The PDK used here is ASAP7 with modified .lib files: the timing, capacitance and power values were changed, while the .lef, .gds and wire RC files are unchanged. All results below are for the modified .lib, and differ from what the original PDK gives.

**src/rtl/fwd_scoreboard.sv**
```systemverilog
// fwd_scoreboard: GP operand forwarding scoreboard.
// Tracks in-flight write descriptors for NSTAGE result stages, forwards the
// youngest ready producer to each of NRD read ports, and stalls decode when
// a producer's result is not yet available (load-use hazard). A one-entry
// retire buffer covers the register-file write/read gap.
// Optional statistics counters are built when FORWARD_STATS_EN is defined;
// otherwise or_stall_cnt and or_fwd_cnt are tied to zero.
module fwd_scoreboard #(
  parameter int DATA_W = 24,
  parameter int IDX_W  = 4,
  parameter int NSTAGE = 3,
  parameter int NRD    = 2,
  parameter int LAT_W  = 2
) (
  input  logic                     iw_clk,
  input  logic                     iw_rst,
  input  logic                     iw_hold,
  input  logic                     iw_flush,
  input  logic                     iw_issue_valid,
  input  logic                     iw_issue_we,
  input  logic [IDX_W-1:0]         iw_issue_tgt,
  input  logic [LAT_W-1:0]         iw_issue_lat,
  input  logic [NRD-1:0]           iw_rd_en,
  input  logic [NRD*IDX_W-1:0]     iw_rd_idx,
  input  logic [NRD*DATA_W-1:0]    iw_rf_data,
  input  logic [NSTAGE*DATA_W-1:0] iw_stage_result,
  output logic [NRD*DATA_W-1:0]    or_rd_val,
  output logic                     or_stall,
  output logic                     or_issue_ack,
  output logic [31:0]              or_stall_cnt,
  output logic [31:0]              or_fwd_cnt
);

  localparam logic [LAT_W:0]   NSTAGE_L = (LAT_W+1)'(NSTAGE);
  localparam logic [LAT_W-1:0] LAST_LAT = LAT_W'(NSTAGE - 1);

  // Descriptor pipeline, stage 0 is the youngest
  logic [NSTAGE-1:0] v_q;
  logic [NSTAGE-1:0] we_q;
  logic [IDX_W-1:0]  tgt_q [NSTAGE];
  logic [LAT_W-1:0]  lat_q [NSTAGE];

  // Retire buffer holding the value that just left the last stage
  logic              rv_q;
  logic [IDX_W-1:0]  rtgt_q;
  logic [DATA_W-1:0] rval_q;

  logic [NRD-1:0]    port_found;
  logic [NRD-1:0]    port_pending;
  logic [NRD-1:0]    port_hit;
  logic [LAT_W-1:0]  issue_lat_c;

  // A latency beyond the last tracked stage means "valid at the last stage"
  assign issue_lat_c = ({1'b0, iw_issue_lat} >= NSTAGE_L) ? LAST_LAT : iw_issue_lat;

  // Per-port lookup: youngest matching stage wins, then retire buffer, then RF
  always_comb begin
    or_rd_val    = iw_rf_data;
    port_found   = '0;
    port_pending = '0;
    port_hit     = '0;
    for (int p = 0; p < NRD; p++) begin
      for (int s = 0; s < NSTAGE; s++) begin
        if (!port_found[p] && v_q[s] && we_q[s] &&
            (tgt_q[s] == iw_rd_idx[p*IDX_W +: IDX_W])) begin
          port_found[p] = 1'b1;
          or_rd_val[p*DATA_W +: DATA_W] = iw_stage_result[s*DATA_W +: DATA_W];
          if (LAT_W'(s) < lat_q[s]) begin
            port_pending[p] = 1'b1;
          end else begin
            port_hit[p] = 1'b1;
          end
        end
      end
      if (!port_found[p] && rv_q && (rtgt_q == iw_rd_idx[p*IDX_W +: IDX_W])) begin
        or_rd_val[p*DATA_W +: DATA_W] = rval_q;
        port_hit[p] = 1'b1;
      end
    end
  end

  // Only enabled ports waiting on a not-yet-ready producer hold decode
  assign or_stall     = |(iw_rd_en & port_pending);
  assign or_issue_ack = iw_issue_valid & ~or_stall & ~iw_flush & ~iw_hold;

  // Advance descriptors and retire buffer unless the back end is held
  always_ff @(posedge iw_clk or posedge iw_rst) begin
    if (iw_rst) begin
      v_q    <= '0;
      we_q   <= '0;
      for (int s = 0; s < NSTAGE; s++) begin
        tgt_q[s] <= '0;
        lat_q[s] <= '0;
      end
      rv_q   <= 1'b0;
      rtgt_q <= '0;
      rval_q <= '0;
    end else if (!iw_hold) begin
      v_q[0]   <= or_issue_ack;
      we_q[0]  <= iw_issue_we;
      tgt_q[0] <= iw_issue_tgt;
      lat_q[0] <= issue_lat_c;
      for (int s = 1; s < NSTAGE; s++) begin
        v_q[s]   <= v_q[s-1];
        we_q[s]  <= we_q[s-1];
        tgt_q[s] <= tgt_q[s-1];
        lat_q[s] <= lat_q[s-1];
      end
      rv_q   <= v_q[NSTAGE-1] & we_q[NSTAGE-1];
      rtgt_q <= tgt_q[NSTAGE-1];
      rval_q <= iw_stage_result[(NSTAGE-1)*DATA_W +: DATA_W];
    end
  end

`ifdef FORWARD_STATS_EN
  logic [31:0] stall_cnt_q;
  logic [31:0] fwd_cnt_q;

  // Saturating stall and forward-hit statistics
  always_ff @(posedge iw_clk or posedge iw_rst) begin
    if (iw_rst) begin
      stall_cnt_q <= '0;
      fwd_cnt_q   <= '0;
    end else begin
      if (!iw_hold && or_stall && (stall_cnt_q != 32'hFFFF_FFFF)) begin
        stall_cnt_q <= stall_cnt_q + 32'd1;
      end
      if ((|(iw_rd_en & port_hit)) && (fwd_cnt_q != 32'hFFFF_FFFF)) begin
        fwd_cnt_q <= fwd_cnt_q + 32'd1;
      end
    end
  end

  assign or_stall_cnt = stall_cnt_q;
  assign or_fwd_cnt   = fwd_cnt_q;
`else
  logic unused_hit;

  assign unused_hit   = ^port_hit;
  assign or_stall_cnt = 32'd0;
  assign or_fwd_cnt   = 32'd0;
`endif

endmodule

```
**config.mk**
```make
export PLATFORM = asap7
export DESIGN_NAME = fwd_scoreboard
export DESIGN_NICKNAME = d
export VERILOG_FILES = /design/src/rtl/fwd_scoreboard.sv
export SDC_FILE = /design/constraint.sdc
export NUM_CORES = 1
export LEC_CHECK = 0
export BC_NLDM_LIB_FILES = /design/modified/asap7sc7p5t_AO_RVT_FF_nldm_211120.lib /design/modified/asap7sc7p5t_INVBUF_RVT_FF_nldm_220122.lib /design/modified/asap7sc7p5t_OA_RVT_FF_nldm_211120.lib /design/modified/asap7sc7p5t_SIMPLE_RVT_FF_nldm_211120.lib /design/modified/asap7sc7p5t_SEQ_RVT_FF_nldm_220123.lib
export BUFFER_PORTS_ARGS = -buffer_cell BUFx2_ASAP7_75t_R
export CAP_MARGIN = 20
export CORE_ASPECT_RATIO = 1.1
export CORE_MARGIN = 1
export CORE_UTILIZATION = 51
export CORNER = BC
export CTS_CLUSTER_DIAMETER = 20
export CTS_CLUSTER_SIZE = 16
export DETAILED_ROUTE_END_ITERATION = 8
export PLACE_DENSITY = 0.86
export SYNTH_ARGS = -nofsm -noshare
export SYNTH_HDL_FRONTEND = slang
export SYNTH_SLANG_ARGS = --single-unit
```
**constraint.sdc**
```tcl
# times in ps, capacitances in fF
create_clock -name iw_clk -period 217 [get_ports iw_clk]
set_input_delay 21.7 -clock iw_clk [delete_from_list [all_inputs] [get_ports iw_clk]]
set_output_delay 21.7 -clock iw_clk [all_outputs]
set_load 3 [all_outputs]
```
**asap7_excerpts/config.mk**
```make
# From asap7/config.mk (excerpt)
# A value set with ?= is a default, which the design's own settings replace.
export DONT_USE_CELLS          = *x1p*_ASAP7* *xp*_ASAP7*
export DONT_USE_CELLS          += SDF* ICG*
export IO_PLACER_H             ?= M4
export IO_PLACER_V             ?= M5
export PLACE_DENSITY ?= 0.60
export MIN_ROUTING_LAYER       ?= M2
export MIN_CLK_ROUTING_LAYER   ?= M4
export MAX_ROUTING_LAYER       ?= M7
```
**asap7_excerpts/tech.lef**
```lef
# From asap7/lef/asap7_tech_1x_201209.lef (excerpt)
LAYER M2
  TYPE ROUTING ;
  DIRECTION HORIZONTAL ;
  WIDTH 0.018 ;
  PITCH 0.045 0.036 ;
END M2
LAYER M3
  TYPE ROUTING ;
  DIRECTION VERTICAL ;
  PITCH 0.036 ;
  WIDTH 0.018 ;
END M3
LAYER M4
  TYPE ROUTING ;
  DIRECTION HORIZONTAL ;
  PITCH 0.048 ;
  WIDTH 0.024 ;
END M4
LAYER M5
  TYPE ROUTING ;
  DIRECTION VERTICAL ;
  PITCH 0.048 ;
  WIDTH 0.024 ;
END M5
LAYER M6
  TYPE ROUTING ;
  DIRECTION HORIZONTAL ;
  PITCH 0.064 ;
  WIDTH 0.032 ;
END M6
LAYER M7
  TYPE ROUTING ;
  DIRECTION VERTICAL ;
  PITCH 0.064 ;
  WIDTH 0.032 ;
  TYPE ROUTING ;
  DIRECTION VERTICAL ;
END M7
# From asap7/lef/asap7sc7p5t_28_R_1x_220121a.lef (excerpt)
SITE asap7sc7p5t
  CLASS CORE ;
  SIZE 0.054 BY 0.270 ;
END asap7sc7p5t
```
**asap7_excerpts/setRC.tcl**
```tcl
# From asap7/setRC.tcl (excerpt)
# Resistance in kohm and capacitance in fF, per um of wire. Final timing uses extracted values instead.
set_layer_rc -layer M2 -resistance 4.62311E-02 -capacitance 1.84542E-01
set_layer_rc -layer M3 -resistance 3.63251E-02 -capacitance 1.53955E-01
set_layer_rc -layer M4 -resistance 2.03083E-02 -capacitance 1.89434E-01
set_layer_rc -layer M5 -resistance 1.93005E-02 -capacitance 1.71593E-01
set_layer_rc -layer M6 -resistance 1.18619E-02 -capacitance 1.76146E-01
set_layer_rc -layer M7 -resistance 1.25311E-02 -capacitance 1.47030E-01
set_wire_rc -signal -resistance 3.23151E-02 -capacitance 1.73323E-01
set_wire_rc -clock -resistance 5.13971E-02 -capacitance 1.44549E-01
```
**asap7_excerpts/modified/cells.lib**
```liberty
/* Modified .lib (not the original ASAP7 values) */
/* An excerpt, not the whole library; the values are the modified ones that the flow read. Cells:
   for some kinds of gate, the type with the most instances after synthesis of run 1. Some cells of
   the worst setup path after synthesis of run 1 are included. Delay tables are given for some arcs
   of that path, cut to the rows and columns near its slews and loads. Of an arc's conditions, only
   those that set its delay on the path are kept. Further tables are examples, with their first few
   index points only. Units and nominal conditions, the same in each file, are given once. Other
   cells, attributes and tables are omitted. */
/* /design/modified/asap7sc7p5t_AO_RVT_FF_nldm_211120.lib (modified) */
library (asap7sc7p5t_AO_RVT_FF_nldm_211120) {
  delay_model : table_lookup;
  capacitive_load_unit (1,ff);
  leakage_power_unit : "1pW";
  time_unit : "1ps";
  voltage_unit : "1V";
  input_threshold_pct_fall : 50;
  input_threshold_pct_rise : 50;
  nom_voltage : 0.77;
  output_threshold_pct_fall : 50;
  output_threshold_pct_rise : 50;
  slew_lower_threshold_pct_fall : 10;
  slew_lower_threshold_pct_rise : 10;
  slew_upper_threshold_pct_fall : 90;
  slew_upper_threshold_pct_rise : 90;
  lu_table_template (delay_template_7x7_x1) {
    variable_1 : input_net_transition;
    variable_2 : total_output_net_capacitance;
  }
  cell (AO22x2_ASAP7_75t_R) {
    area : 0.1458;
    leakage_power () {
      value : 85.0708;
    }
    pin (Y) {
      direction : output;
      function : "(A1 * A2) + (B1 * B2)";
      max_capacitance : 92.16;
      timing () {
        related_pin : "B1";
        timing_sense : positive_unate;
        timing_type : combinational;
        when : "(!A1 * A2 * B2)";
        cell_fall (delay_template_7x7_x1) {
          index_1 ("5, 10");
          index_2 ("2.88, 5.76");
          values ( \
            "13.032, 15.5688", \
            "13.8953, 16.4393" \
          );
        }
      }
    }
    pin (A1) {
      direction : input;
      capacitance : 0.77315;
    }
    pin (A2) {
      direction : input;
      capacitance : 0.840298;
    }
    pin (B1) {
      direction : input;
      capacitance : 0.822664;
    }
    pin (B2) {
      direction : input;
      capacitance : 0.875834;
    }
  }
}
/* /design/modified/asap7sc7p5t_INVBUF_RVT_FF_nldm_220122.lib (modified) */
library (asap7sc7p5t_INVBUF_RVT_FF_nldm_211120) {
  lu_table_template (delay_template_7x7_x1) {
    variable_1 : input_net_transition;
    variable_2 : total_output_net_capacitance;
  }
  power_lut_template (power_template_7x7_x1) {
    variable_1 : input_transition_time;
    variable_2 : total_output_net_capacitance;
  }
  cell (BUFx2_ASAP7_75t_R) {
    area : 0.0729;
    leakage_power () {
      value : 81.7599;
    }
    pin (Y) {
      direction : output;
      function : "A";
      max_capacitance : 92.16;
      internal_power () {
        related_pin : "A";
        rise_power (power_template_7x7_x1) {
          index_1 ("5, 10");
          index_2 ("1.44, 2.88, 5.76");
          values ( \
            "0.173486, 0.181404, 0.189807", \
            "0.168294, 0.175187, 0.183187" \
          );
        }
      }
    }
    pin (A) {
      direction : input;
      capacitance : 0.646287;
    }
  }
  cell (BUFx6f_ASAP7_75t_R) {
    area : 0.1458;
    pin (Y) {
      direction : output;
      function : "A";
      max_capacitance : 184.32;
      timing () {
        related_pin : "A";
        timing_sense : positive_unate;
        timing_type : combinational;
        cell_fall (delay_template_7x7_x1) {
          index_1 ("10, 20, 40");
          index_2 ("2.88, 5.76, 11.52");
          values ( \
            "12.4295, 13.9352, 16.5029", \
            "15.2898, 16.8188, 19.3394", \
            "19.3949, 21.0087, 23.6462" \
          );
        }
      }
    }
    pin (A) {
      direction : input;
      capacitance : 1.49314;
    }
  }
  cell (INVx1_ASAP7_75t_R) {
    area : 0.04374;
    leakage_power () {
      value : 26.7453;
    }
    pin (Y) {
      direction : output;
      function : "!A";
      max_capacitance : 46.08;
      timing () {
        related_pin : "A";
        timing_sense : negative_unate;
        timing_type : combinational;
        cell_rise (delay_template_7x7_x1) {
          index_1 ("5, 10");
          index_2 ("0.72, 1.44, 2.88");
          values ( \
            "3.60364, 4.97388, 7.65702", \
            "4.62915, 6.14069, 8.81174" \
          );
        }
      }
    }
    pin (A) {
      direction : input;
      capacitance : 0.724739;
    }
  }
}
/* /design/modified/asap7sc7p5t_OA_RVT_FF_nldm_211120.lib (modified) */
library (asap7sc7p5t_OA_RVT_FF_nldm_211120) {
  lu_table_template (delay_template_7x7_x1) {
    variable_1 : input_net_transition;
    variable_2 : total_output_net_capacitance;
  }
  power_lut_template (power_template_7x7_x1) {
    variable_1 : input_transition_time;
    variable_2 : total_output_net_capacitance;
  }
  cell (OA211x2_ASAP7_75t_R) {
    area : 0.11664;
    pin (Y) {
      direction : output;
      function : "(A1 * B * C) + (A2 * B * C)";
      max_capacitance : 92.16;
      timing () {
        related_pin : "B";
        timing_sense : positive_unate;
        timing_type : combinational;
        when : "(A1 * A2 * C)";
        cell_fall (delay_template_7x7_x1) {
          index_1 ("10, 20");
          index_2 ("1.44, 2.88, 5.76");
          values ( \
            "17.1073, 18.919, 21.8066", \
            "19.0778, 20.892, 23.7808" \
          );
        }
      }
    }
    pin (A1) {
      direction : input;
      capacitance : 0.735986;
    }
    pin (A2) {
      direction : input;
      capacitance : 0.77577;
    }
    pin (B) {
      direction : input;
      capacitance : 0.594343;
    }
    pin (C) {
      direction : input;
      capacitance : 0.608275;
    }
  }
  cell (OA21x2_ASAP7_75t_R) {
    area : 0.10206;
    leakage_power () {
      value : 134.968;
    }
    pin (Y) {
      direction : output;
      function : "(A1 * B) + (A2 * B)";
      max_capacitance : 92.16;
      internal_power () {
        related_pin : "B";
        when : "(!A1 * A2)";
        rise_power (power_template_7x7_x1) {
          index_1 ("5, 10, 20");
          index_2 ("1.44, 2.88");
          values ( \
            "0.196779, 0.205885", \
            "0.191432, 0.199934", \
            "0.187122, 0.193206" \
          );
        }
      }
    }
    pin (A1) {
      direction : input;
      capacitance : 0.840966;
    }
    pin (A2) {
      direction : input;
      capacitance : 0.881946;
    }
    pin (B) {
      direction : input;
      capacitance : 0.865397;
    }
  }
}
/* /design/modified/asap7sc7p5t_SIMPLE_RVT_FF_nldm_211120.lib (modified) */
library (asap7sc7p5t_SIMPLE_RVT_FF_nldm_250407) {
  lu_table_template (delay_template_7x7) {
    variable_1 : input_net_transition;
    variable_2 : total_output_net_capacitance;
  }
  cell (AND2x2_ASAP7_75t_R) {
    area : 0.08748;
    cell_leakage_power : 56.6615;
    leakage_power () {
      value : 56.6615;
    }
    pin (Y) {
      direction : output;
      function : "(A * B)";
      max_capacitance : 92.16;
      timing () {
        related_pin : "A";
        timing_sense : positive_unate;
        timing_type : combinational;
        cell_rise (delay_template_7x7) {
          index_1 ("5, 10");
          index_2 ("1.44, 2.88, 5.76");
          values ( \
            "10.4085, 12.1907, 15.2651", \
            "11.1032, 12.8837, 15.9541" \
          );
        }
      }
    }
    pin (A) {
      direction : input;
      capacitance : 0.565527;
    }
    pin (B) {
      direction : input;
      capacitance : 0.577011;
    }
  }
  cell (NAND2x1_ASAP7_75t_R) {
    area : 0.08748;
    cell_leakage_power : 70.8321;
    leakage_power () {
      value : 70.8321;
    }
    pin (Y) {
      direction : output;
      function : "(!A) + (!B)";
      max_capacitance : 46.08;
      timing () {
        related_pin : "A";
        timing_sense : negative_unate;
        timing_type : combinational;
        cell_rise (delay_template_7x7) {
          index_1 ("5, 10, 20");
          index_2 ("0.72, 1.44, 2.88");
          values ( \
            "4.73051, 5.95189, 8.32607", \
            "5.73033, 6.959, 9.34935", \
            "7.49952, 8.96145, 11.446" \
          );
        }
      }
    }
    pin (A) {
      direction : input;
      capacitance : 1.30557;
    }
    pin (B) {
      direction : input;
      capacitance : 1.30747;
    }
  }
  cell (NOR2x1_ASAP7_75t_R) {
    area : 0.08748;
    cell_leakage_power : 44.9554;
    leakage_power () {
      value : 44.9554;
    }
    pin (Y) {
      direction : output;
      function : "(!A * !B)";
      max_capacitance : 46.08;
      timing () {
        related_pin : "A";
        timing_sense : negative_unate;
        timing_type : combinational;
        cell_rise (delay_template_7x7) {
          index_1 ("5, 10, 20");
          index_2 ("0.72, 1.44");
          values ( \
            "3.77544, 4.82658", \
            "4.45359, 5.53828", \
            "5.32726, 6.62052" \
          );
        }
      }
    }
    pin (A) {
      direction : input;
      capacitance : 1.61237;
    }
    pin (B) {
      direction : input;
      capacitance : 1.6342;
    }
  }
  cell (OR3x1_ASAP7_75t_R) {
    area : 0.08748;
    cell_leakage_power : 77.1751;
    leakage_power () {
      value : 77.1751;
    }
    pin (Y) {
      direction : output;
      function : "(A) + (B) + (C)";
      max_capacitance : 46.08;
    }
    pin (A) {
      direction : input;
      capacitance : 0.712528;
    }
    pin (B) {
      direction : input;
      capacitance : 0.668374;
    }
    pin (C) {
      direction : input;
      capacitance : 0.704432;
    }
  }
  cell (OR5x1_ASAP7_75t_R) {
    area : 0.11664;
    pin (Y) {
      direction : output;
      function : "(A) + (B) + (C) + (D) + (E)";
      max_capacitance : 46.08;
      timing () {
        related_pin : "E";
        timing_sense : positive_unate;
        timing_type : combinational;
        cell_fall (delay_template_7x7) {
          index_1 ("5, 10");
          index_2 ("0.72, 1.44, 2.88, 5.76");
          values ( \
            "27.0971, 29.8277, 34.2581, 41.5689", \
            "27.8158, 30.5395, 34.9793, 42.2846" \
          );
        }
      }
    }
    pin (A) {
      direction : input;
      capacitance : 0.618401;
    }
    pin (B) {
      direction : input;
      capacitance : 0.569501;
    }
    pin (C) {
      direction : input;
      capacitance : 0.567317;
    }
    pin (D) {
      direction : input;
      capacitance : 0.567759;
    }
    pin (E) {
      direction : input;
      capacitance : 0.612197;
    }
  }
  cell (TIEHIx1_ASAP7_75t_R) {
    area : 0.04374;
    cell_leakage_power : 0.717822;
    leakage_power () {
      value : 0.717822;
    }
    pin (H) {
      direction : output;
      function : "1";
    }
  }
  cell (XNOR2x2_ASAP7_75t_R) {
    area : 0.16038;
    pin (Y) {
      direction : output;
      function : "(A * B) + (!A * !B)";
      max_capacitance : 92.16;
      timing () {
        related_pin : "A";
        timing_sense : negative_unate;
        timing_type : combinational;
        when : "!B";
        cell_fall (delay_template_7x7) {
          index_1 ("10, 20, 40");
          index_2 ("1.44, 2.88");
          values ( \
            "24.5532, 27.0011", \
            "26.8217, 29.2589", \
            "29.9009, 32.3384" \
          );
        }
      }
    }
    pin (A) {
      direction : input;
      capacitance : 1.23375;
    }
    pin (B) {
      direction : input;
      capacitance : 1.15635;
    }
  }
  cell (XOR2x2_ASAP7_75t_R) {
    area : 0.16038;
    cell_leakage_power : 165.606;
    leakage_power () {
      value : 165.606;
    }
    pin (Y) {
      direction : output;
      function : "(A * !B) + (!A * B)";
      max_capacitance : 92.16;
    }
    pin (A) {
      direction : input;
      capacitance : 1.13524;
    }
    pin (B) {
      direction : input;
      capacitance : 1.23318;
    }
  }
}
/* /design/modified/asap7sc7p5t_SEQ_RVT_FF_nldm_220123.lib (modified) */
library (asap7sc7p5t_SEQ_RVT_FF_nldm_220123) {
  lu_table_template (delay_template_7x7) {
    variable_1 : input_net_transition;
    variable_2 : total_output_net_capacitance;
  }
  power_lut_template (passive_power_template_7x1) {
    variable_1 : input_transition_time;
  }
  cell (DFFASRHQNx1_ASAP7_75t_R) {
    area : 0.37908;
    leakage_power () {
      value : 186.858;
    }
    pin (QN) {
      direction : output;
      function : "IQN";
      max_capacitance : 46.08;
      timing () {
        related_pin : "CLK";
        timing_sense : non_unate;
        timing_type : rising_edge;
        cell_rise (delay_template_7x7) {
          index_1 ("5, 10, 20");
          index_2 ("2.88, 5.76");
          values ( \
            "39.8226, 48.1457", \
            "41.1367, 49.4581", \
            "43.4653, 51.7893" \
          );
        }
      }
    }
    pin (CLK) {
      direction : input;
      capacitance : 0.548436;
      internal_power () {
        when : "(!D * !RESETN * !SETN * !QN)";
        rise_power (passive_power_template_7x1) {
          index_1 ("5, 10");
          values ( \
            "0.337845, 0.332957" \
          );
        }
      }
    }
    pin (D) {
      direction : input;
      capacitance : 0.679538;
    }
    pin (RESETN) {
      direction : input;
      capacitance : 0.875171;
    }
    pin (SETN) {
      direction : input;
      capacitance : 1.26926;
    }
    ff (IQN,IQNN) {
      clear : "!SETN";
      clocked_on : "CLK";
      next_state : "!D";
      preset : "!RESETN";
    }
  }
}
```
The following results are with the modified .lib, not the original.
-- Word-level counts from Yosys, hierarchy flattened
Cells that the tools add are included.
- output and inout port bits: 114
- memories: 0
- memory bits (writable): 0
- bits in read-only memories: 0
- flip-flop bits (word level): 53
- bits in latches: 0
- word-level logic and storage cells: 83
- divide/modulo/power cells: 0
- reductions and logical operators: 26
- bitwise gates (word level): 8
- magnitude comparators: 4
- multiply operators: 0
- equality and inequality tests: 8
- shift operators: 0
- muxes and demuxes: 26
- add/sub/neg operators: 0
- operators with widths (cell ; count):
    $mux 24 ; 8
    $eq 4x4->1 ; 8
    $logic_and 1x1->1 ; 19
    $mux 1 ; 17
    $logic_not 1->1 ; 6
    $and 1x1->1 ; 4
    $lt 1x2->1 const A ; 2
    $not 1->1 ; 3
    $and 2x2->2 ; 1
    $ge 2x2->1 const B ; 1
    $lt 2x2->1 const A ; 1
    $mux 2 ; 1
    $reduce_or 2->1 ; 1

-- Logic depth before layout (Yosys ltp)
Gate-level depths: netlist of run 1.
- depth after elaboration: 19
- gate-level depth with buffers: 8
- gate-level depth less buffers: 5

-- Worst setup path before layout of run 1
Ideal clock, no wire load.
- path kind: reg-to-output
- start point: reg tgt_q[9] (netlist bit)
- end point: out or_rd_val[37]
- stages on the path, launching flop included: 8
- buffers on the path: 2
- data arrival time: 181.1 ps
- required time: 195.3 ps
- setup slack: 14.2 ps
- cells stage by stage: DFFASRHQNx1 -> XNOR2x2 -> OR5x1 -> BUFx6f -> BUFx3 -> OA211x2 -> AO221x1 -> AO22x2
- cells in the longest elaborated chain, start to end: 17
- elaborated cells between the ends (all ways): 20
- RTL lines (item ; line ; source):
    from (decl) ; 40 ; logic [IDX_W-1:0] tgt_q [NSTAGE];
    from (signal, indexed assignment) ; 106 ; tgt_q[s] <= tgt_q[s-1];
    $eq 4x4->1 * ; 65 ; (tgt_q[s] == iw_rd_idx[p*IDX_W +: IDX_W])) begin
    $logic_and 1x1->1 * ; 64 ; if (!port_found[p] && v_q[s] && we_q[s] &&
    $mux 1 ; 64 ;
    $logic_not 1->1 ; 64 ;
    $logic_and 1x1->1 (3 in series) ; 64 ;
    $mux 1 ; 64 ;
    $logic_not 1->1 ; 64 ;
    $logic_and 1x1->1 (3 in series) ; 64 ;
    $mux 1 ; 64 ;
    $logic_not 1->1 ; 75 ; if (!port_found[p] && rv_q && (rtgt_q == iw_rd_idx[p*IDX_W +: IDX_W])) begin
    $logic_and 1x1->1 (2 in series) ; 75 ;
    $mux 24 * ; 75 ;
    to (decl) ; 27 ; output logic [NRD*DATA_W-1:0] or_rd_val,
Every way passes the cells marked *; elsewhere a longest branch is shown, timed or not.

-- Final worst setup path of run 1
- start point: reg tgt_q[7] (netlist bit)
- end point: out or_rd_val[40]
- cells in the longest elaborated chain, start to end: 12
- elaborated cells between the ends (all ways): 14
- RTL lines (item ; line):
    $eq 4x4->1 * ; 65
    $logic_and 1x1->1 * ; 64
    $mux 1 ; 64
    $logic_not 1->1 ; 64
    $logic_and 1x1->1 (3 in series) ; 64
    $mux 1 ; 64
    $logic_not 1->1 ; 75
    $logic_and 1x1->1 (2 in series) ; 75
    $mux 24 * ; 75
Marked as above.

-- Cells and area after synthesis of run 1, for the excerpt's cell types
- cells by type (cell ; count ; area (µm²)):
    BUFx2 ; 91 ; 6.634
    OA21x2 ; 83 ; 8.471
    DFFASRHQNx1 ; 53 ; 20.091
    AO22x2 ; 40 ; 5.832
    AND2x2 ; 39 ; 3.412
    INVx1 ; 37 ; 1.618
    OR3x1 ; 25 ; 2.187
    XOR2x2 ; 24 ; 3.849
    OA211x2 ; 24 ; 2.799
    XNOR2x2 ; 21 ; 3.368
    BUFx6f ; 14 ; 2.041
    NAND2x1 ; 14 ; 1.225
    NOR2x1 ; 7 ; 0.612
    OR5x1 ; 6 ; 0.700
    TIEHIx1 ; 1 ; 0.044
    other types (19) ; 144 ; 17.379
    all cells ; 623 ; 80.263

-- Slew, load and delay along the worst setup path after synthesis of run 1
Ideal clock, no wire load.
- path kind: reg-to-output
- clock arrival at the launching flip-flop: 0.0 ps
- arc by arc (cell ; arc ; edge in and out ; input transition (ps) ; output load (fF) ; arc delay (ps) ; output arrival (ps)):
    DFFASRHQNx1 ; CLK to QN ; rise to rise ; 0.0 ; 5.27 ; 45.4 ; 45.4
    XNOR2x2 ; A to Y ; rise to fall ; 35.3 ; 0.61 ; 27.8 ; 73.2
    OR5x1 ; E to Y ; fall to fall ; 6.7 ; 1.49 ; 30.2 ; 103.4
    BUFx6f ; A to Y ; fall to fall ; 13.4 ; 9.47 ; 16.6 ; 120.0
    BUFx3 ; A to Y ; fall to fall ; 10.7 ; 6.83 ; 17.9 ; 137.9
    OA211x2 ; B to Y ; fall to fall ; 13.5 ; 0.72 ; 16.9 ; 154.7
    AO221x1 ; C to Y ; fall to fall ; 5.9 ; 0.81 ; 13.1 ; 167.9
    AO22x2 ; B1 to Y ; fall to fall ; 5.7 ; 3.00 ; 13.3 ; 181.1
- data arrival time: 181.1 ps
- required time: 195.3 ps
- setup slack: 14.2 ps

The following results are with the modified .lib, not the original.
==> results.md, run 1 <==
- Sequential share of power: 28.9%
- Grt ovf: 0
- Critical Path AT: 245 ps
- Worst hold-check path type: input port to register
- DR vias: 7,766
- Synth Instances: 623
- Total global-route track usage: 14.1%
- Run status: finished with violations
- Final min period: 267 ps
- CTS tree: built
- Total internal power: 749 uW
- Vias per inst: 7.35
- Xor and xnor area share after synthesis: 9.65%
- Routed length on M3: 1270 um
- Clock power frac: 16.1%
- Failing checks: negative setup slack
- Initial Utilization: 51.9%
- DRT M2 WL: 792 um
- Largest family of logic cells by synthesized area: compound AO/OA/AOI/OAI gates
- Max-Slew Margin vs Limit: 63.9%
- Port Buffers: 191
- Flops & latches, synth: 53
- IO Pins: 256
- Pre-antenna DRT Iters: 4
- NetSw: 565 uW
- Hold_sp: iw_rd_en[1]
- Post-route ant nets: 0
- Hold Vio Cnt, Final: 0
- Least-Margin Pin Slew: 115 ps
- Clock slew at reported path FFs: 24 ps
- Fin util: 71.8%
- Register area share after synthesis: 25.0%
- Post-DP HPWL: 1810 um
- DRT Wirelength: 2600 um
- Gate power share: 55.1%
- Peak supply drop: 0.00443 V
- Vias in the first global route: 7,261
- Mean Syn Cell Area: 0.129 um^2
- Area share of and/or/nand/nor cells after synthesis: 13.5%
- Reg2Reg Setup Slack: 32 ps
- Worst hold endpoint: v_q[0]
- CP max FO: 7
- Setup Slack @ Placement: -1.13 ps
- CORE AREA: 155 um^2
- Crit path required time: 195 ps
- Share of post-route cells with drive strength above 1: 63.5%
- Largest net degree at the start of global routing: 62
- Initial DRC Count: 267
- Maximum clock path buffer count: 2
- Setup-failing EPs final: 50
- Post-synthesis adder-cell area fraction: 0%
- Final Cycle Share: 123%
- Vert. Die Dim: 15.2 um
- Fraction of the mapped netlist area in compound gates: 36.8%
- Power density over cell area: 11,800 nW/um^2
- Clock Sinks: 53
- H-tree lvl count: 2
- Clock root cell: BUFx4
- Die X-Extent: 14.0 um
- Number of inserted diodes: 0
- Drt wl/cell: 2.46 um
- Synthesis-to-finish area growth: 38.4%
- Number of max-cap violations: 0
- Die ar.: 212 um^2
- Rows: 48
- RSZ-0062 raised after global routing: yes
- Final Skew: 2.23 ps
- Setup slack after layout: -49.9 ps
- Max Clock Freq: 3750 MHz
- Reg2reg path depth: 7
- Skew-Pair Late Insertion Delay: 44 ps
- Nets: 1,102
- Residual DRC: 0
- Synth Cell Area: 80.3 um^2
- Leakage: 0.0689 uW
- CP Launch Type: register
- Distinct cells, synth: 34
- Number of CTS-inserted buffers: 5
- Worst setup startpoint: tgt_q[7]
- Worst reg2reg path endpoint: v_q[0]
- M4 Wirelength: 409 um
- Worst setup path class: register to output port
- CP Capture Type: output port
- Final Slew Violations: 0
- First-pass GRT wire length: 3750 um
- Sw Share: 43.0%
- Worst R2R Start: tgt_q[7]
- Gpl congestion: 0.623
- Yosys warns: 1
- Worst Hold Depth: 5
cells in the final DEF (no fill, tap or decap), types with 18 or more instances in the layout:
master	instances
BUFx2	208
AO22x1	18
TIEHIx1	53
INVx1	37
BUFx6f	83
OA21x2	83
AO22x2	55
OA211x2	24
DFFASRHQNx1	53
XNOR2x2	21
AO21x1	30
AO221x1	24
BUFx3	48
XOR2x2	24
OR3x1	25
AND2x2	39
TIELOx1	64
critical path, cell delays in order, from the launching register on:
cell and delay (ps):
DFFASRHQNx1 43, BUFx3 18, XNOR2x1 14, OR5x2 42, BUFx6f 19, NAND3x2 12, BUFx6f 17, OA21x2 11
AO22x2 10, BUFx6f 11
through the flow:
stage / setup TNS (ps) / hold slack (ps) / cells / instance area [um^2] / power (uW)
2_1_floorplan: 0 / 19.9 / 738 / 85.3 / 846
3_3_place_gp: -2.01 / 31.2 / 962 / 98.6 / 984
3_5_place_dp: -3.38 / 31.4 / 962 / 98.6 / 989
4_1_cts: -2162 / 3.60 / 1049 / 110 / 1300
5_1_grt: -2491 / 3.72 / 1057 / 111 / 1350
6_report: -2275 / 4.43 / 1057 / 111 / 1310
per-layer routing:
metal | vias up | share of wire [%] | GRT usage, %
M7 | - | 0 | 0
M6 | 0 | 0 | 0
M5 | 0 | 5.0 | 4.69
M4 | 162 | 16 | 3.77
M3 | 902 | 49 | 30.0
M2 | 3977 | 30 | 29.9
M1 | 2725 | - | -
Yosys cell counts:
master	instances	area [um^2]
BUFx2	91	6.63
OA21x2	83	8.47
DFFASRHQNx1	53	20.1
AO22x2	40	5.83
AND2x2	39	3.41
INVx1	37	1.62
AO22x1	33	4.33
AO21x1	30	2.62
OR3x1	25	2.19
AO221x1	24	3.50
OA211x2	24	2.80
XOR2x2	24	3.85
XNOR2x2	21	3.37
BUFx3	18	1.57
BUFx6f	14	2.04
NAND2x1	14	1.22
AOI21x1	11	1.28
NOR2x1	7	0.612
OR5x1	6	0.700
AND5x1	5	0.583
AND3x1	4	0.350
XNOR2x1	3	0.525
AO31x2	2	0.467
NAND3x1	2	0.321
NAND3x2	2	0.583
OR2x2	2	0.175
OR4x2	2	0.233
AND2x4	1	0.146
AND5x2	1	0.292
AO32x1	1	0.117
BUFx4f	1	0.117
OAI21x1	1	0.117
TIEHIx1	1	0.0437
TIELOx1	1	0.0437
cell families after synthesis:
family	count (synthesis)
buffers and inverters	161
flip-flops	53
AO/OA/AOI/OAI	249
AND/OR/NAND/NOR	110
XOR/XNOR	48
other	2
layout make-up:
type | instances | area (um^2)
clock buffers | 5 | 0.510
repair buffers | 339 | 31.5
fillers | 720 | 43.6
flip-flops and latches | 53 | 20.1
inverters | 37 | 1.62
clock inverters | 3 | 0.365
multi-input cells | 407 | 49.1
tie cells | 117 | 5.12
well taps | 96 | 2.80
flip-flops by register name, indices dropped and copies added, names as in the netlist:
signal  count
tgt_q      12
v_q         3
rval_q     24
lat_q       6
we_q        3
rtgt_q      4
rv_q        1
repair_timing:
item                       4_1_cts  5_1_grt
setup buffers                    9        4
setup endpoints to repair       50       50
resized for setup              168       21
pin swaps                       20       13
hold endpoints to repair        41        0
gates cloned                     5        4
hold buffers                    65        0
how the worst max path moves through the flow:
stage	end	slack [ps]	cells past startpoint
finish	or_rd_val[40]	-50	9
global route	or_rd_val[40]	-55	9
CTS	or_rd_val[29]	-47	8
detailed placement	or_rd_val[31]	-1	8
global placement	or_rd_val[28]	-0.7	8
floorplan	or_rd_val[37]	14	7
power groups by stage:
stage	Sequential, uW	Combinational [uW]	Clock, uW
floorplan	388	458	0
global placement	390	595	0
detailed placement	391	598	0
CTS	381	704	212
global route	382	746	223
finish	380	724	211
No activity file was read; power rests on OpenSTA's default activity.
==> run 2: changes to the inputs <==
HOLD_SLACK_MARGIN = 5.0   (was not set)
RECOVER_POWER = 50   (was not set)
The following results are with the modified .lib, not the original.
==> results.md, run 2 (synthesized netlist as in run 1, its figures left out) <==
- Clock root cell: BUFx4
- Largest regs: rval_q: 24 flops, tgt_q: 12 flops, lat_q: 6 flops
- Drt wl/cell: 2.46 um (-0.21%)
- Largest net degree at the start of global routing: 62 (unchanged)
- Crit path required time: 195 ps (about the same)
- Worst Setup EP: or_rd_val[37]
- Reg2reg path depth: 7 (unchanged)
- Vias per inst: 7.36 (+0.18%)
- Worst R2R Start: tgt_q[6]
- Setup Slack @ Placement: -1.13 ps (unchanged)
- Max reg flops: 24 (unchanged)
- Die X-Extent: 14.0 um (unchanged)
- Most flops, register: rval_q
- Critical Path AT: 246 ps (about the same)
- Most common cell after layout, fill and taps aside: BUFx2
- Share of post-route cells with drive strength above 1: 63.5% (about the same)
- Number of CTS-inserted buffers: 5 (unchanged)
- DR vias: 7,787 (+0.27%)
- Setup slack after layout: -50.8 ps (-0.923 ps)
- Max Clock Freq: 3730 MHz (-0.34%)
- Failing checks: negative setup slack
- First-pass GRT wire length: 3770 um (+0.64%)
- Clock Sinks: 53 (unchanged)
- Least-Margin Pin Slew: 213 ps (+97.2 ps)
- Synthesis-to-finish area growth: 38.2% (about the same)
- Hold Vio Cnt, Final: 0 (unchanged)
- Gpl congestion: 0.623 (unchanged)
- Vert. Die Dim: 15.2 um (unchanged)
- Clock slew at reported path FFs: 25 ps (about the same)
- Number of max-cap violations: 0 (unchanged)
- Maximum clock path buffer count: 2 (unchanged)
- Final Skew: 2.49 ps (+0.263 ps)
- Skew-Pair Late Insertion Delay: 45 ps (about the same)
- Pre-antenna DRT Iters: 4 (unchanged)
- Residual DRC: 0 (unchanged)
- Worst setup startpoint: tgt_q[7]
- RSZ-0062 raised after global routing: yes
- Port Buffers: 191 (unchanged)
- Die ar.: 212 um^2 (unchanged)
- Final Cycle Share: 123% (+0.43 points)
- Nets: 1,103 (+0.091%)
- Worst setup path class: register to output port
- Rows: 48 (unchanged)
- CORE AREA: 155 um^2 (unchanged)
- CP max FO: 18 (+11)
- Reg2Reg Setup Slack: 20 ps (-12 ps)
- Final Slew Violations: 0 (unchanged)
- Grt ovf: 0 (unchanged)
- Run status: finished with violations
- Number of inserted diodes: 0 (unchanged)
- Post-route ant nets: 0 (unchanged)
- CP Capture Type: output port
- Setup TNS: -2302 ps (-26.9 ps)
- CTS tree: built
- Commonest non-fill, non-tap cells in the layout: BUFx2, OA21x2, BUFx6f
- Peak supply drop: 0.00451 V (+1.9%)
- Vias in the first global route: 7,294 (+0.45%)
- Initial DRC Count: 266 (-0.37%)
- Post-DP HPWL: 1810 um (unchanged)
- Worst reg2reg path endpoint: v_q[0]
- Worst hold-check path type: input port to register
- DRT Wirelength: 2600 um (-0.12%)
- CP Launch Type: register
- Total global-route track usage: 14.2% (+0.080 points)
- Leakage: 0.0685 uW (-0.59%)
- H-tree lvl count: 2 (unchanged)
- IO Pins: 256 (unchanged)
- Setup-failing EPs final: 50 (unchanged)
- Initial Utilization: 51.9% (unchanged)
- Power density over cell area: 11,900 nW/um^2 (+0.32%)
- Max-Slew Margin vs Limit: 33.6% (-30 points)
- Final min period: 268 ps (+0.923 ps)
## run 2: changes by cell type in the layout (fill, tap and decap cells not counted), sizes merged
| cell | before | now |
|---|---|---|
| BUF | 344 | 345 |
## run 2: timing repair
| action | in CTS | in global routing |
|---|---|---|
| setup buffers | 9 | 4 |
| hold buffers | 68 | 0 |
| endpoints found under the hold margin | 50 | 0 |
| resized for setup | 168 | 21 |
| pin swaps | 20 | 6 |
| setup endpoints to repair | 50 | 50 |
| gates cloned | 5 | 2 |
## run 2: per-layer routing
layer / up-vias / wire length [um] / track usage, %
M5: 0 / 143 / 4.69
M6: 0 / 0 / 0
M1: 2727 / - / -
M3: 930 / 1260 / 30.3
M7: - / 0 / 0
M4: 178 / 417 / 4.00
M2: 3952 / 774 / 29.7
## run 2: cell type report
cell class	instances	area (um^2)
Clock buffer	5	0.510
Clock inverter	3	0.365
Fill cell	712	43.7
Inverter	37	1.62
Multi-Input combinational cell	407	49.1
Sequential cell	53	20.1
Tap cell	96	2.80
Tie cell	117	5.12
Timing Repair Buffer	340	31.4
## run 2: critical path: stages (launching register included)
cell and delay (ps):
DFFASRHQNx1 48, BUFx3 18, XNOR2x1 13, OR5x1 36, BUFx6f 20, NAND3x2 13, BUFx6f 17, OA21x2 10
AO22x2 10, BUFx6f 11
## run 2: metrics by stage
step | area [um^2] | power, uW | hold WS [ps] | utilization, % | std cells
5_1_grt | 111 | 1350 | 5.02 | 71.7 | 1058
4_1_cts | 110 | 1300 | 5.14 | 71.2 | 1052
2_1_floorplan | 85.3 | 846 | 19.9 | - | 738
3_5_place_dp | 98.6 | 989 | 31.4 | 63.7 | 962
3_3_place_gp | 98.6 | 984 | 31.2 | 63.7 | 962
6_report | 111 | 1320 | 5.63 | 71.7 | 1058
## run 2: worst min-delay path by stage
stage	endpoint	depth (start not counted)	start
2_1_floorplan	lat_q[5]	2	iw_issue_lat[1]
3_3_place_gp	tgt_q[8]	2	iw_issue_tgt[0]
3_5_place_dp	tgt_q[8]	2	iw_issue_tgt[0]
4_1_cts	lat_q[5]	5	iw_issue_lat[1]
5_1_grt	lat_q[4]	4	iw_issue_lat[0]
6_report	lat_q[4]	4	iw_issue_lat[0]
## run 2: report_power, final
part           total [uW]  internal (uW)  leakage [uW]  switching (uW)
clock                 212           56.9      0.000612             155
sequential            380            346       0.00613            34.1
combinational         725            348        0.0618             377
total                1320            751        0.0685             566
==> run 3: changes to the inputs <==
PLACE_DENSITY = 0.93   (was 0.86)
The following results are with the modified .lib, not the original.
==> results.md, run 3 (synthesized netlist as in run 1, its figures left out) <==
- Number of inserted diodes: 0 (unchanged)
- Placed insts: 958 (-0.42%)
- Setup Slack @ Placement: -1.72 ps (-0.598 ps)
- Clock Sinks: 53 (unchanged)
- Die ar.: 212 um^2 (unchanged)
- Least-Margin Pin Slew: 186 ps (-26.1 ps)
- Power density over cell area: 11,700 nW/um^2 (-1.7%)
- DR vias: 7,962 (+2.2%)
- RSZ-0062 raised after global routing: yes
- Number of CTS-inserted buffers: 5 (unchanged)
- Initial DRC Count: 223 (-16%)
- Number of max-cap violations: 0 (unchanged)
- CP max-delay cell: DFFASRHQNx1
- Final Instance Count excl. Fillers: 1,057 (-0.095%)
- Crit-path cells: BUFx3 > XNOR2x2 > OR5x2 > BUFx6f > OA21x2 > AO22x1 > AO22x2 > BUFx2
- Tot Pwr: 1300 uW (-1.5%)
- Max Clock Freq: 3780 MHz (+1.3%)
- Worst setup path class: register to output port
- Vias in the first global route: 7,451 (+2.2%)
- Slowest stage delay, CP: 47 ps (about the same)
- Total global-route track usage: 14.7% (+0.51 points)
- Share of post-route cells with drive strength above 1: 62.2% (-1.3 points)
- Leakage: 0.0683 uW (-0.28%)
- Most flops, register: rval_q
- Initial Utilization: 51.9% (unchanged)
- Grt ovf: 0 (unchanged)
- Rows: 48 (unchanged)
- Footprint of the multi-input gates: 50.1 um^2 (+2.0%)
- CP Launch Type: register
- IO Pins: 256 (unchanged)
- Largest net degree at the start of global routing: 62 (unchanged)
- DRT Wirelength: 2770 um (+6.6%)
- Worst hold-check path type: input port to register
- Setup-failing EPs final: 50 (unchanged)
- Hold Vio Cnt, Final: 0 (unchanged)
- Largest regs: rval_q: 24 flops, tgt_q: 12 flops, lat_q: 6 flops
- Most common cell after layout, fill and taps aside: BUFx2
- Drt wl/cell: 2.62 um (+6.7%)
- Die X-Extent: 14.0 um (unchanged)
- Pre-antenna DRT Iters: 7 (+3)
- Failing checks: negative setup slack
- Clock root cell: BUFx4
- Fill cell count: 669 (-6.0%)
- Final min period: 264 ps (-3.43 ps)
- Nets: 1,102 (-0.091%)
- Total area of sequential cells: 20.1 um^2 (unchanged)
- Clock slew at reported path FFs: 24 ps (about the same)
- Vert. Die Dim: 15.2 um (unchanged)
- Fin util: 71.9% (+0.18 points)
- Final Slew Violations: 0 (unchanged)
- Final Cycle Share: 122% (-1.6 points)
- CTS tree: built
- Gpl congestion: 0.616 (-1.3%)
- Setup slack after layout: -47.4 ps (+3.43 ps)
- Port Buffers: 191 (unchanged)
- H-tree lvl count: 2 (unchanged)
- CP Capture Type: output port
- Commonest non-fill, non-tap cells in the layout: BUFx2, OA21x2, TIELOx1
- Maximum clock path buffer count: 2 (unchanged)
- Max reg flops: 24 (unchanged)
- Run status: finished with violations
- Skew-Pair Late Insertion Delay: 44 ps (about the same)
- Crit path required time: 195 ps (about the same)
- Post-route ant nets: 0 (unchanged)
- CORE AREA: 155 um^2 (unchanged)
- Synthesis-to-finish area growth: 38.6%
- Post-DP HPWL: 1840 um (+1.8%)
- Critical Path AT: 243 ps (-3 ps)
- Vias per inst: 7.53 (+2.3%)
- Max-Slew Margin vs Limit: 41.7% (+8.2 points)
- First-pass GRT wire length: 3910 um (+3.8%)
- CP max FO: 18 (unchanged)
- Peak supply drop: 0.00386 V (-15%)
- Residual DRC: 0 (unchanged)
- Final Skew: 2.41 ps (-0.0863 ps)
## run 3: worst paths after layout
check / from / endpoint / slack (ps) / cells after the start
setup reg to reg: tgt_q[6] / v_q[0] / 12 / 8
min in group asynchronous: iw_rst / rval_q[22] / 43 / 4
hold / removal: iw_issue_tgt[2] / tgt_q[10] / 6 / 4
hold reg to reg: lat_q[2] / lat_q[0] / 34 / 1
setup / recovery: tgt_q[9] / or_rd_val[13] / -47 / 8
max in group asynchronous: iw_rst / rval_q[4] / 140 / 4
## run 3: power breakdown
part / switching [uW] / total (uW) / leakage [uW] / internal (uW)
logic: 382 / 717 / 0.0617 / 335
registers: 33.8 / 380 / 0.00613 / 347
clock network: 146 / 200 / 0.000555 / 54.2
total: 562 / 1300 / 0.0683 / 736
## run 3: timing repair
action / 4_1_cts / 5_1_grt
setup buffers: 13 / 5
hold buffers: 66 / 0
resized for setup: 117 / 25
cloned: 4 / 3
endpoints found under the setup margin: 50 / 50
hold endpoints to repair: 72 / 0
pin swaps: 26 / 12
## run 3: cell type report
| class | instances | share of cell area, % |
|---|---|---|
| clock buffers | 5 | 0.459 |
| well taps | 96 | 2.52 |
| inverters | 37 | 1.45 |
| multi-input cells | 412 | 45.0 |
| flip-flops and latches | 53 | 18.1 |
| repair buffers | 334 | 27.4 |
| tie cells | 117 | 4.60 |
| clock inverters | 3 | 0.459 |
## run 3: per-stage QoR
| step | TNS (ps) | hold WS (ps) | cell area, um^2 |
|---|---|---|---|
| finish | -2227 | 5.89 | 111 |
| global route | -2440 | 5.15 | 111 |
| CTS | -2015 | 5.92 | 110 |
| detailed placement | -4.15 | 31.4 | 98.2 |
| global placement | -2.05 | 31.3 | 98.2 |
| floorplan | 0 | 19.9 | 85.3 |
## run 3: critical path, delay by kind of cell, from the launching register on
family | cells | cell delay (ps)
and+or+nand+nor | 1 | 35
xor gates and xnor gates | 1 | 23
AOI/OAI and AO/OA | 3 | 33
buffers and inverters | 3 | 52
DFF | 1 | 47
## run 3: routing by layer
layer	up-vias	global-route usage, %	wire length [um]
M7	-	0	0
M6	0	0	0
M5	0	5.52	159
M4	177	5.62	492
M3	971	31.5	1370
M2	4078	28.8	750
M1	2736	-	-
